**src/rtl/mem_stage.sv**
```systemverilog
// rtl/mem_stage.sv - pipeline MEM stage issuing toggle-handshake RAM requests
module mem_stage (
    input  logic        clk,
    input  logic        rst,
    input  logic        mem_re_i,
    input  logic        mem_we_i,
    input  logic [2:0]  funct3_i,
    input  logic [31:0] addr_i,
    input  logic [31:0] wdata_i,
    input  logic [4:0]  wd_i,
    input  logic        wreg_i,
    output logic [4:0]  wd_o,
    output logic        wreg_o,
    output logic [31:0] wdata_o,
    output logic        stall_o,
    output logic        ram_r_req_o,
    output logic        ram_w_req_o,
    output logic [31:0] ram_addr_o,
    output logic [31:0] ram_data_o,
    output logic [1:0]  ram_state_o,
    output logic        ram_sync_o,
    input  logic        ram_sync_i,
    input  logic [31:0] ram_data_i
);

    typedef enum logic [1:0] {IDLE, WAIT, DONE} state_t;

    state_t      state;
    logic [31:0] rdata;
    logic [2:0]  req_funct3;
    logic        req_load;
    logic        f3_legal;
    logic [1:0]  size_code;
    logic        valid_op;
    logic        ack;
    logic [31:0] load_ext;

    // size_code is bytes-1; encodings 011/110/111 make the op a plain ALU op
    always_comb begin
        f3_legal  = 1'b0;
        size_code = 2'd0;
        case (funct3_i)
            3'b000, 3'b100: begin f3_legal = 1'b1; size_code = 2'd0; end
            3'b001, 3'b101: begin f3_legal = 1'b1; size_code = 2'd1; end
            3'b010:         begin f3_legal = 1'b1; size_code = 2'd3; end
            default:        begin f3_legal = 1'b0; size_code = 2'd0; end
        endcase
    end

    assign valid_op = (mem_re_i ^ mem_we_i) & f3_legal;
    assign ack      = (ram_sync_i == ram_sync_o);
    assign wd_o     = wd_i;

    // Upper bytes beyond the access width are stale controller data and are discarded
    always_comb begin
        load_ext = ram_data_i;
        case (req_funct3)
            3'b000:  load_ext = {{24{ram_data_i[7]}}, ram_data_i[7:0]};
            3'b001:  load_ext = {{16{ram_data_i[15]}}, ram_data_i[15:0]};
            3'b100:  load_ext = {24'h0, ram_data_i[7:0]};
            3'b101:  load_ext = {16'h0, ram_data_i[15:0]};
            default: load_ext = ram_data_i;
        endcase
    end

    always_comb begin
        stall_o = 1'b0;
        wreg_o  = wreg_i;
        wdata_o = wdata_i;
        case (state)
            IDLE: begin
                if (valid_op) begin
                    stall_o = 1'b1;
                    wreg_o  = 1'b0;
                end
            end
            WAIT: begin
                stall_o = 1'b1;
                wreg_o  = 1'b0;
            end
            DONE: begin
                wreg_o = wreg_i & req_load;
                if (req_load) begin
                    wdata_o = rdata;
                end
            end
            default: begin
                stall_o = 1'b0;
            end
        endcase
    end

    // DONE always returns to IDLE so the still-present instruction is not reissued
    always_ff @(posedge clk or negedge rst) begin
        if (!rst) begin
            state       <= IDLE;
            ram_sync_o  <= 1'b0;
            ram_r_req_o <= 1'b0;
            ram_w_req_o <= 1'b0;
            ram_addr_o  <= 32'h0;
            ram_data_o  <= 32'h0;
            ram_state_o <= 2'd0;
            rdata       <= 32'h0;
            req_funct3  <= 3'b000;
            req_load    <= 1'b0;
        end else begin
            case (state)
                IDLE: begin
                    if (valid_op) begin
                        ram_addr_o  <= addr_i;
                        ram_data_o  <= wdata_i;
                        ram_state_o <= size_code;
                        req_funct3  <= funct3_i;
                        req_load    <= mem_re_i;
                        ram_r_req_o <= mem_re_i;
                        ram_w_req_o <= mem_we_i;
                        ram_sync_o  <= ~ram_sync_o;
                        state       <= WAIT;
                    end
                end
                WAIT: begin
                    if (ack) begin
                        rdata       <= load_ext;
                        ram_r_req_o <= 1'b0;
                        ram_w_req_o <= 1'b0;
                        state       <= DONE;
                    end
                end
                DONE: begin
                    state <= IDLE;
                end
                default: begin
                    state <= IDLE;
                end
            endcase
        end
    end

endmodule

```
**config.mk**
```make
export PLATFORM = asap7
export DESIGN_NAME = mem_stage
export DESIGN_NICKNAME = d
export VERILOG_FILES = /design/src/rtl/mem_stage.sv
export SDC_FILE = /design/constraint.sdc
export NUM_CORES = 1
export LEC_CHECK = 0
export ABC_AREA = 1
export ABC_CLOCK_PERIOD_IN_PS = 475
export BUFFER_PORTS_ARGS = -buffer_cell BUFx3_ASAP7_75t_R
export CORE_MARGIN = 0.75
export CORE_UTILIZATION = 40
export CORNER = WC
export DETAILED_ROUTE_END_ITERATION = 16
export PLACE_DENSITY_LB_ADDON = 0.12
export SLEW_MARGIN = 25
export SYNTH_ARGS = -nofsm -noshare
export SYNTH_HDL_FRONTEND = slang
export SYNTH_SLANG_ARGS = --single-unit
```
**constraint.sdc**
```tcl
# times in ps, capacitances in fF
create_clock -name clk -period 475 [get_ports clk]
set_input_delay 95 -clock clk [delete_from_list [all_inputs] [get_ports clk]]
set_output_delay 95 -clock clk [all_outputs]
set_load 0.5 [all_outputs]
```
---- Word-level counts from Yosys, hierarchy flattened ----
Index checks and enable logic that the tools add are counted.
W data, S select, Z words.
storage, ports and cells
  word-level logic and storage cells ...... 53
  register bits after elaboration ......... 107
  bits of input ports ..................... 110
  output and inout bits ................... 108
operators by class
  reductions and logical operators ........ 10
  bitwise gates (word level) .............. 4
  eq/ne operators ......................... 12
  multiplexer cells ....................... 17
operators with widths
  kind                  number
  $pmux W32 S4          1
  $mux W32              2
  $eq A3 B3 Y1 const B  4
  $pmux W2 S2           2
  $eq A3 B1 Y1 const B  2
  $logic_not A3 Y1      2
  $mux W1               6
  $pmux W1 S2           3
  $reduce_and A2 Y1     3
  $reduce_or A5 Y1      1
  $mux W2               2
  $ne A2 B2 Y1 const B  2
  $eq A3 B2 Y1 const B  1
  $pmux W1 S3           1
  $reduce_and A3 Y1     1
  $and A1 B1 Y1         2
  $eq A2 B1 Y1 const B  1
  $eq A2 B2 Y1 const B  1
  $logic_not A2 Y1      1
  $reduce_bool A2 Y1    1
  $reduce_or A2 Y1      1
  $eq A1 B1 Y1          1
  $not A1 Y1            1
  $xor A1 B1 Y1         1

---- Logic depth before layout (Yosys ltp) ----
Gate-level depths: netlist of the first run.
  depth in word-level cells ............... 6
  gate-level depth with buffers ........... 7
  depth with buffers taken out ............ 6

---- Worst setup path before layout of the first run ----
Ideal clock, no wire load.
  path type ............................... register to output
  start ................................... register state[1]
  end ..................................... output wdata_o[10]
  arrival time ............................ 324.9 ps
  required time ........................... 380.0 ps
  buffers on the path ..................... 2
  cell stages (with the launch flop) ...... 7
  path slack .............................. 55.1 ps
  cells stage by stage .................... DFFASRHQNx1 INVx1 AND3x1 BUFx2 BUFx2 NAND2x1 OA21x2
on the way
  longest elaborated chain between the ends .. 2
RTL lines
  item                      line  RTL
  start: declaration        28    state_t state;
  start signal: assignment  96    state <= IDLE;
  start signal: assignment  118   state <= WAIT;
  start signal: assignment  126   state <= DONE;
  $eq A2 B2 Y1              70    case (state)
  $mux W32                  70
  end: declaration          14    output logic [31:0] wdata_o,
Every way passes these cells.

---- Final worst setup path of the first run ----
  start ................................... register state[1]
  end ..................................... output wdata_o[31]
The elaborated chain is that of the path after synthesis.

==> parameters.txt, run 1 <==
Parameter                              Value

Status
  Status ... finished, violations left
  Violated checks ... negative setup slack

Detailed routing
  First-pass detailed-route iteration total ... 3
  Drt drc ... 0
  Number of nets with antenna violations after routing ... 0
  Overall via count from detail_route ... 6414
  First DRT Iteration DRCs ... 101
  Total Routed Length ... 1930 µm
  Wire length per cell after detailed routing ... 1.88 µm
  Routed via count divided by cell count ... 6.24

Clock tree
  TritonCTS clock tree ... built
  Clock sink count ... 107
  Clock slew at the register clock pins of the worst setup and hold paths ... 46 ps
  Buffer levels on the longest clock path ... 2
  CTS Buf Count ... 9
  H-tree level count ... 3
  Source-to-sink clock delay at the later pin of the worst-skew pair ... 97 ps
  Root buffer cell ... BUFx4_ASAP7_75t_R

Logic synthesis
  Synthesized area per cell ... 0.138 µm²
  Post-synthesis sequential area ratio ... 47.5%
  Synth Register Bits ... 107
  Synthesis warning total ... 1
  Synth area leaders ... DFFASRHQNx1_ASAP7_75t_R 48%, OAI21x1_ASAP7_75t_R 22%, INVx1_ASAP7_75t_R 7.4%
  Instance count of the mapped netlist ... 617
  Largest area contributor in the netlist ... DFFASRHQNx1_ASAP7_75t_R
  Synth Cell Area ... 85.4 µm²
  Area share of the leading cell type in the synthesized netlist ... 47.5%
  Number of distinct library cells after synthesis ... 22

Place
  Weighted congestion reported at the end of routability-driven placement ... 0.565
  IO Port Bufs ... 207
  DP HPWL ... 1450 µm
  Placed inst area ... 109 µm²

Finish
  Most common cell after layout, fill and taps aside ... BUFx3_ASAP7_75t_R
  Synthesis-to-finish area growth ... 31.2%
  Number of nets in the finished design ... 1028
  Fin area ... 112 µm²
  Diode insertion count for antenna repair ... 0
  Share of cells above drive strength 1 ... 34.7%
  Fraction of the core area covered by cells at the end of the flow ... 53.7%
  Filler cell count ... 1157
  Commonest non-fill, non-tap cells in the layout ... 208 x BUFx3_ASAP7_75t_R, 159 x OAI21x1_ASAP7_75t_R, 143 x INVx1_ASAP7_75t_R

Critical path
  Kind of capture point of the worst setup path ... primary output
  Longest individual stage delay on the worst path ... 106 ps
  Type of origin of the critical path ... flip-flop
  Delay-heaviest family, CP ... flip-flops
  Worst Path Buf+Inv ... 3
  Crit-path slowest cell ... DFFASRHQNx1_ASAP7_75t_R
  Arrival time of data at the critical path endpoint ... 401 ps
  Classification of the worst setup path ... flip-flop to primary output
  Critical Path Fanout Max ... 11
  Required time at the endpoint of the critical path ... 380 ps
  Worst path cell trace ... INVx2 > AND3x4 > BUFx12f > NAND2x1 > OA21x2 > BUFx3

Power and ir drop
  Share of power burned in combinational logic ... 53.8%
  Part of the power in registers ... 36.9%
  Clock share of power ... 9.3%
  Lkg Pwr ... 1.10 µW
  Power Total ... 1080 µW
  Int Pwr ... 647 µW
  Peak supply drop ... 4.39 mV
  Net Switching ... 434 µW
  Power density normalized to cell area ... 9660 mW/mm²
  Net switching fraction of the power ... 40.1%

GRT
  M3 layer usage reported by global route ... 18.4%
  Most used routing layer ... M2
  Via count of the first global-routing pass ... 6332
  Global routing M2 resource utilization ... 20.0%
  Wire length of the first global-routing pass ... 3110 µm
  Fraction of M4 tracks used by global routing ... 3.55%
  Grt ovf ... 0
  Maximum number of pins on one net before global-route repair ... 58
  Total GRT Usage ... 9.23%

Timing
  Fmax ... 2020 MHz
  Total Neg Setup Slack ... -566 ps
  Setup violations, final ... 32
  Share of the clock period used by the worst path after layout ... 104%
  Count of final max-slew check failures ... 0
  Headroom to the max-slew limit ... 38.3%
  Worst-Margin Slew ... 197 ps
  Number of hold violations in the final report ... 0
  Final worst path period need ... 496 ps
  Post-Route Skew ... 6.34 ps
  Worst Slack Setup Final ... -21.2 ps
  Unrepaired setup endpoints after global routing ... true

Die
  Starting Density ... 40.9%
  Die width ... 16.1 µm
  Height of the die ... 16.1 µm
  Die area ... 259 µm²
  Placeable core region ... 209 µm²
  Ports ... 218
  Placement Rows ... 53

Flow run
  Max cap viols ... 0

Worst hold path
  Type of the most critical hold path ... input pin to asynchronous set/reset pin
-- synth_stat cells --
cell type	instances
AO21x1_ASAP7_75t_R	2
XOR2x1_ASAP7_75t_R	1
AOI21x1_ASAP7_75t_R	35
OA21x2_ASAP7_75t_R	48
INVx1_ASAP7_75t_R	145
NAND2x2_ASAP7_75t_R	2
TIEHIx1_ASAP7_75t_R	1
BUFx6f_ASAP7_75t_R	2
NOR2x2_ASAP7_75t_R	2
XOR2x2_ASAP7_75t_R	2
XNOR2x2_ASAP7_75t_R	1
INVx2_ASAP7_75t_R	3
AND2x2_ASAP7_75t_R	17
AND4x1_ASAP7_75t_R	2
DFFASRHQNx1_ASAP7_75t_R	107
BUFx2_ASAP7_75t_R	36
NOR2x1_ASAP7_75t_R	2
NAND2x1_ASAP7_75t_R	41
BUFx3_ASAP7_75t_R	5
NAND3x1_ASAP7_75t_R	2
OAI21x1_ASAP7_75t_R	159
AND3x1_ASAP7_75t_R	2
-- final cells by class --
class / count / area (µm²) / share of cell area [%]
well taps: 106 / 3.09 / 2.76
multi-input cells: 318 / 35.1 / 31.3
clock inverters: 4 / 0.335 / 0.299
inverters: 148 / 6.60 / 5.90
clock buffers: 11 / 1.06 / 0.950
tie cells: 107 / 4.68 / 4.18
repair buffers: 227 / 20.6 / 18.4
flip-flops and latches: 107 / 40.6 / 36.2
-- logic make-up (layout without fill, tap and decap cells) --
| logic type | Yosys count | after routing | synth area share, % |
|---|---|---|---|
| buffers and inverters | 191 | 390 | 11.6 |
| AO/OA/AOI/OAI | 244 | 244 | 32.5 |
| flip-flops | 107 | 107 | 47.5 |
| other | 1 | 107 | 0.0512 |
| XOR/XNOR | 4 | 4 | 0.769 |
| AND/OR/NAND/NOR | 70 | 70 | 7.65 |
-- per-stage QoR --
| step | std cells | hold slack (ps) | setup WS [ps] |
|---|---|---|---|
| after floorplan | 723 | 66.8 | 55.1 |
| after global placement | 1008 | 84.0 | 46.5 |
| after CTS | 1028 | 8.25 | -24.5 |
| after detailed placement | 1008 | 83.0 | 44.0 |
| final | 1028 | 11.5 | -21.2 |
| after global routing | 1028 | 4.69 | -37.1 |
-- power by group through the flow --
stage / logic [µW] / clock network (µW) / registers, µW
floorplan: 408 / 0 / 399
global placement: 569 / 0 / 407
detailed placement: 577 / 0 / 407
CTS: 589 / 103 / 400
global route: 619 / 109 / 405
finish: 582 / 101 / 399
-- path summary, 6_finish.rpt --
check	from	end	slack (ps)	cells past startpoint
min reg2reg	ram_w_req_o	ram_w_req_o	81	1
max	state[1]	wdata_o[31]	-21	6
max in group asynchronous	rst	ram_state_o[1]	312	2
min in group clk	addr_i[29]	ram_addr_o[29]	13	3
max reg2reg	state[0]	ram_data_o[11]	72	6
min	rst	ram_data_o[19]	12	1
-- sequential cells by signal (all words and copies together), names as in the netlist --
name and count:
ram_r_req_o 1, ram_w_req_o 1, state 2, ram_addr_o 32, ram_data_o 32, ram_sync_o 1, rdata 32, req_load 1
req_funct3 3, ram_state_o 2
-- repair_timing --
item,4_1_cts,5_1_grt
setup endpoints to repair,32,34
setup buffers,3,0
pin swaps,0,0
resized for setup,16,1
endpoints found under the hold margin,0,0
hold buffers,0,0
cloned,2,0
-- metal layers --
| layer | vias up | share of wire [%] | wire [µm] |
|---|---|---|---|
| M6 | 0 | 0 | 0 |
| M4 | 127 | 11 | 204 |
| M3 | 384 | 48 | 922 |
| M7 | - | 0 | 0 |
| M1 | 2406 | - | - |
| M5 | 2 | 5.1 | 99 |
| M2 | 3495 | 36 | 703 |
No activity file was read; power rests on OpenSTA's default activity.
==> run 2: changes to the inputs <==
--- a/config.mk
+++ b/config.mk
@@ -8,6 +8,7 @@
 export ABC_AREA = 1
 export ABC_CLOCK_PERIOD_IN_PS = 475
 export BUFFER_PORTS_ARGS = -buffer_cell BUFx3_ASAP7_75t_R
+export CAP_MARGIN = 20
 export CORE_MARGIN = 0.75
 export CORE_UTILIZATION = 40
 export CORNER = WC
@@ -17,3 +18,4 @@
 export SYNTH_ARGS = -nofsm -noshare
 export SYNTH_HDL_FRONTEND = slang
 export SYNTH_SLANG_ARGS = --single-unit
+export TNS_END_PERCENT = 30
==> parameters.txt, run 2 (synthesis gave the netlist of run 1 again) <==
Parameter                              Value

Status
  Status ... finished, violations left
  Violated checks ... negative setup slack

Finish
  Number of nets in the finished design ... 1028
  Commonest non-fill, non-tap cells in the layout ... 208 x BUFx3_ASAP7_75t_R, 159 x OAI21x1_ASAP7_75t_R, 143 x INVx1_ASAP7_75t_R
  Diode insertion count for antenna repair ... 0
  Share of cells above drive strength 1 ... 34.8%
  Synthesis-to-finish area growth ... 31.3%
  Leading registers by flop count ... ram_addr_o x32, ram_data_o x32, rdata x32
  Most common cell after layout, fill and taps aside ... BUFx3_ASAP7_75t_R

Die
  Die width ... 16.1 µm
  Die area ... 259 µm²
  Ports ... 218
  Placeable core region ... 209 µm²
  Placement Rows ... 53
  Height of the die ... 16.1 µm
  Starting Density ... 40.9%

GRT
  Maximum number of pins on one net before global-route repair ... 58
  Grt ovf ... 0
  Via count of the first global-routing pass ... 6335
  Total GRT Usage ... 9.23%
  Wire length of the first global-routing pass ... 3110 µm

Power and ir drop
  Peak supply drop ... 4.39 mV
  Lkg Pwr ... 1.10 µW
  Power density normalized to cell area ... 9660 mW/mm²
  Power Total ... 1080 µW

Clock tree
  Source-to-sink clock delay at the later pin of the worst-skew pair ... 97 ps
  CTS Buf Count ... 9
  TritonCTS clock tree ... built
  Clock sink count ... 107
  H-tree level count ... 3
  Buffer levels on the longest clock path ... 2
  Number of hold buffers added after cts ... 0
  Clock slew at the register clock pins of the worst setup and hold paths ... 46 ps
  Root buffer cell ... BUFx4_ASAP7_75t_R

Critical path
  Classification of the worst setup path ... flip-flop to primary output
  RR Endpoint ... ram_data_o[11]
  Worst Path Buf+Inv ... 3
  Arrival time of data at the critical path endpoint ... 400 ps
  Setup slack of the worst register-to-register path ... 72 ps
  Type of origin of the critical path ... flip-flop
  Worst path cell trace ... INVx2 > AND3x4 > BUFx12f > NAND2x1 > OA21x2 > BUFx3
  Delay-heaviest family, CP ... flip-flops
  Source of the worst register-to-register timing path ... state[0]
  Path depth of the worst reg2reg path ... 6
  Critical Path End ... wdata_o[30]
  Critical path launch point ... state[1]
  Crit-path slowest cell ... DFFASRHQNx1_ASAP7_75t_R
  Critical Path Fanout Max ... 20
  Kind of capture point of the worst setup path ... primary output
  Stages on worst setup path ... 6
  Longest individual stage delay on the worst path ... 106 ps
  Required time at the endpoint of the critical path ... 380 ps

Detailed routing
  Routed via count divided by cell count ... 6.25
  Overall via count from detail_route ... 6424
  Number of nets with antenna violations after routing ... 0
  Drt drc ... 0
  First-pass detailed-route iteration total ... 3
  First DRT Iteration DRCs ... 104
  Wire length per cell after detailed routing ... 1.88 µm
  Total Routed Length ... 1930 µm

Timing
  Count of final max-slew check failures ... 0
  Worst Slack Setup Final ... -20.4 ps
  Setup violations, final ... 32
  Number of hold violations in the final report ... 0
  Post-Route Skew ... 6.47 ps
  Fmax ... 2020 MHz
  Worst-Margin Slew ... 198 ps
  Headroom to the max-slew limit ... 38.1%
  Unrepaired setup endpoints after global routing ... true
  Share of the clock period used by the worst path after layout ... 104%
  Final worst path period need ... 495 ps

Place
  Weighted congestion reported at the end of routability-driven placement ... 0.565
  Placement Setup Slack ... 44.0 ps
  IO Port Bufs ... 207
  DP HPWL ... 1450 µm

Flow run
  Max cap viols ... 0

Worst hold path
  Type of the most critical hold path ... input pin to asynchronous set/reset pin
-- run 2: repair_timing --
item	in CTS	in global routing
setup buffers	3	0
gates cloned	2	0
endpoints found under the hold margin	0	0
endpoints found under the setup margin	32	34
pin swaps	0	1
gates resized for setup	16	2
-- run 2: layout make-up --
cell class	count	area, µm²
fill	1156	96.6
sequential	107	40.6
multi-input combinational	318	35.1
timing repair buffer	227	20.6
inverter	148	6.60
tie	107	4.68
tap	106	3.09
clock buffer	11	1.06
clock inverter	4	0.335
-- run 2: metrics by stage --
step	TNS (ps)	instances	instance area (µm²)	util (%)	hold slack, ps
after floorplan	0	723	90.0	-	66.8
after global placement	0	1008	109	52.5	84.0
after detailed placement	0	1008	109	52.5	83.0
after CTS	-722	1028	112	53.7	8.25
after global routing	-1079	1028	112	53.7	4.69
final	-517	1028	112	53.7	11.4
-- run 2: power by group --
part	total (µW)	switching, µW	internal (µW)
logic	582	319	262
registers	399	47.9	351
clock network	101	67.2	33.5
-- run 2: worst min-delay path by stage --
stage	cells after the start	from	slack, ps	to
final	1	rst	11	ram_data_o[19]
after global routing	3	addr_i[12]	5	ram_addr_o[12]
after detailed placement	1	ram_w_req_o	83	ram_w_req_o
after floorplan	0	rst	67	ram_addr_o[0]
after CTS	3	addr_i[31]	8	ram_addr_o[31]
after global placement	1	ram_w_req_o	84	ram_w_req_o
-- run 2: worst reg2reg max path: stages, from the launching register on --
cell                     delay [ps]
DFFASRHQNx1_ASAP7_75t_R         105
BUFx2_ASAP7_75t_R                47
AND2x4_ASAP7_75t_R               40
INVx4_ASAP7_75t_R                18
BUFx6f_ASAP7_75t_R               86
OAI21x1_ASAP7_75t_R              56
OAI21x1_ASAP7_75t_R              19
-- run 2: per-layer routing --
| metal | GRT usage [%] | part of all wire, % | wire, µm |
|---|---|---|---|
| M3 | 18.4 | 48 | 923 |
| M5 | 3.40 | 5.1 | 99 |
| M4 | 3.55 | 11 | 204 |
| M6 | 0.0243 | 0 | 0 |
| M7 | 0 | 0 | 0 |
| M2 | 20.0 | 36 | 702 |
==> run 3: changes to the inputs <==
--- a/config.mk
+++ b/config.mk
@@ -9,11 +9,11 @@
 export ABC_CLOCK_PERIOD_IN_PS = 475
 export BUFFER_PORTS_ARGS = -buffer_cell BUFx3_ASAP7_75t_R
 export CAP_MARGIN = 20
-export CORE_MARGIN = 0.75
 export CORE_UTILIZATION = 40
 export CORNER = WC
 export DETAILED_ROUTE_END_ITERATION = 16
 export PLACE_DENSITY_LB_ADDON = 0.12
+export SETUP_SLACK_MARGIN = 40.0
 export SLEW_MARGIN = 25
 export SYNTH_ARGS = -nofsm -noshare
 export SYNTH_HDL_FRONTEND = slang
==> parameters.txt, run 3 (synthesis gave the netlist of run 1 again) <==
Parameter                              Value

Detailed routing
  Total Routed Length ... 2000 µm
  Wire length per cell after detailed routing ... 1.94 µm
  Drt drc ... 0
  Number of nets with antenna violations after routing ... 0
  First-pass detailed-route iteration total ... 4
  Routed via count divided by cell count ... 6.32
  Overall via count from detail_route ... 6527
  First DRT Iteration DRCs ... 117

Critical path
  Type of origin of the critical path ... flip-flop
  Path depth of the worst reg2reg path ... 7
  Kind of capture point of the worst setup path ... primary output
  Required time at the endpoint of the critical path ... 380 ps
  Arrival time of data at the critical path endpoint ... 402 ps
  Classification of the worst setup path ... flip-flop to primary output
  Critical Path Fanout Max ... 9

Die
  Placement Rows ... 53
  Height of the die ... 16.6 µm
  Starting Density ... 40.9%
  Placeable core region ... 209 µm²
  Die width ... 16.6 µm
  Ports ... 218
  Die area ... 276 µm²

Timing
  Fmax ... 2010 MHz
  Share of the clock period used by the worst path after layout ... 105%
  Total Neg Setup Slack ... -637 ps
  Worst-Margin Slew ... 232 ps
  Unrepaired setup endpoints after global routing ... true
  Post-Route Skew ... 6.44 ps
  Count of final max-slew check failures ... 0
  Headroom to the max-slew limit ... 27.6%
  Worst Slack Setup Final ... -21.6 ps
  Setup violations, final ... 33
  Number of hold violations in the final report ... 0
  Final worst path period need ... 497 ps
  Fin Hold WS ... 13.1 ps

Worst hold path
  Number of cells traversed by the worst hold path ... 3
  Type of the most critical hold path ... input pin to flip-flop

Clock tree
  CTS Buf Count ... 9
  Source-to-sink clock delay at the later pin of the worst-skew pair ... 96 ps
  Buffer levels on the longest clock path ... 2
  TritonCTS clock tree ... built
  H-tree level count ... 3
  Root buffer cell ... BUFx4_ASAP7_75t_R
  Clock slew at the register clock pins of the worst setup and hold paths ... 46 ps
  Clock sink count ... 107

Finish
  Synthesis-to-finish area growth ... 32.3%
  Most common cell after layout, fill and taps aside ... BUFx3_ASAP7_75t_R
  Share of cells above drive strength 1 ... 35.2%
  Filler cell count ... 1115
  Leading registers by flop count ... ram_addr_o x32, ram_data_o x32, rdata x32
  Diode insertion count for antenna repair ... 0
  Final cell count without fillers ... 1032
  Commonest non-fill, non-tap cells in the layout ... 209 x BUFx3_ASAP7_75t_R, 159 x OAI21x1_ASAP7_75t_R, 143 x INVx1_ASAP7_75t_R
  Fin area ... 113 µm²
  Number of nets in the finished design ... 1032

Place
  IO Port Bufs ... 207
  Post-Place Cells ... 1007
  Weighted congestion reported at the end of routability-driven placement ... 0.555
  DP HPWL ... 1470 µm
  Placed inst area ... 109 µm²

Status
  Violated checks ... negative setup slack
  Status ... finished, violations left

Power and ir drop
  Peak supply drop ... 3.09 mV
  Power Total ... 1100 µW
  Lkg Pwr ... 1.13 µW
  Power density normalized to cell area ... 9750 mW/mm²

GRT
  Total GRT Usage ... 8.86%
  Grt ovf ... 0
  Wire length of the first global-routing pass ... 3170 µm
  Maximum number of pins on one net before global-route repair ... 67
  Via count of the first global-routing pass ... 6245

Flow run
  Max cap viols ... 0
[run 3: cell count changes in the layout (fill, tap and decap cells not counted), sizes merged]
| cell | change |
|---|---|
| INV | -1 |
| BUF | +5 |
[run 3: final timing paths]
kind / slack (ps) / from / endpoint
max in group asynchronous: 295 / rst / rdata[9]
min in group asynchronous: 15 / rst / ram_data_o[22]
setup reg to reg: 38 / state[1] / ram_data_o[24]
setup / recovery: -22 / state[1] / wdata_o[3]
hold / removal: 13 / addr_i[29] / ram_addr_o[29]
hold reg to reg: 82 / ram_w_req_o / ram_w_req_o
[run 3: metal layers]
metal  part of all wire [%]  routed length, µm  global-route usage, %
M2                       38                769                   20.0
M3                       46                919                   16.6
M4                       10                202                   3.53
M5                      5.6                112                   3.67
M6                        0                  0                      0
M7                        0                  0                      0
[run 3: what timing repair did]
item / 4_1_cts / 5_1_grt
gates cloned: 2 / 2
pin swaps: 1 / 1
resized for setup: 14 / 10
setup buffers: 3 / 3
endpoints found under the setup margin: 34 / 34
hold buffers: 0 / 0
[run 3: worst max-delay path, cell delays in order, from the launching register on]
cell and delay (ps):
DFFASRHQNx1_ASAP7_75t_R 106, INVx2_ASAP7_75t_R 21, AND3x4_ASAP7_75t_R 64, BUFx12f_ASAP7_75t_R 40, NAND2x1_ASAP7_75t_R 15, OA21x2_ASAP7_75t_R 28, BUFx3_ASAP7_75t_R 26
[run 3: cell type report]
cell class | count | area [µm²] | share of cell area (%)
sequential | 107 | 40.6 | 35.9
inverter | 148 | 6.60 | 5.85
tie | 107 | 4.68 | 4.14
clock inverter | 3 | 0.262 | 0.232
tap | 106 | 3.09 | 2.74
clock buffer | 12 | 1.37 | 1.21
multi-input combinational | 318 | 35.2 | 31.1
timing repair buffer | 231 | 21.2 | 18.8
[run 3: through the flow]
| stage | util (%) | worst slack [ps] |
|---|---|---|
| 3_3_place_gp | 52.5 | 47.9 |
| 2_1_floorplan | - | 55.1 |
| 4_1_cts | 53.7 | -23.2 |
| 5_1_grt | 54.1 | -41.1 |
| 3_5_place_dp | 52.5 | 45.5 |
| 6_report | 54.1 | -21.6 |
[run 3: power by group]
group / internal, µW / total (µW) / switching (µW)
combinational: 268 / 592 / 323
sequential: 351 / 399 / 47.9
clock: 43.6 / 111 / 67.3
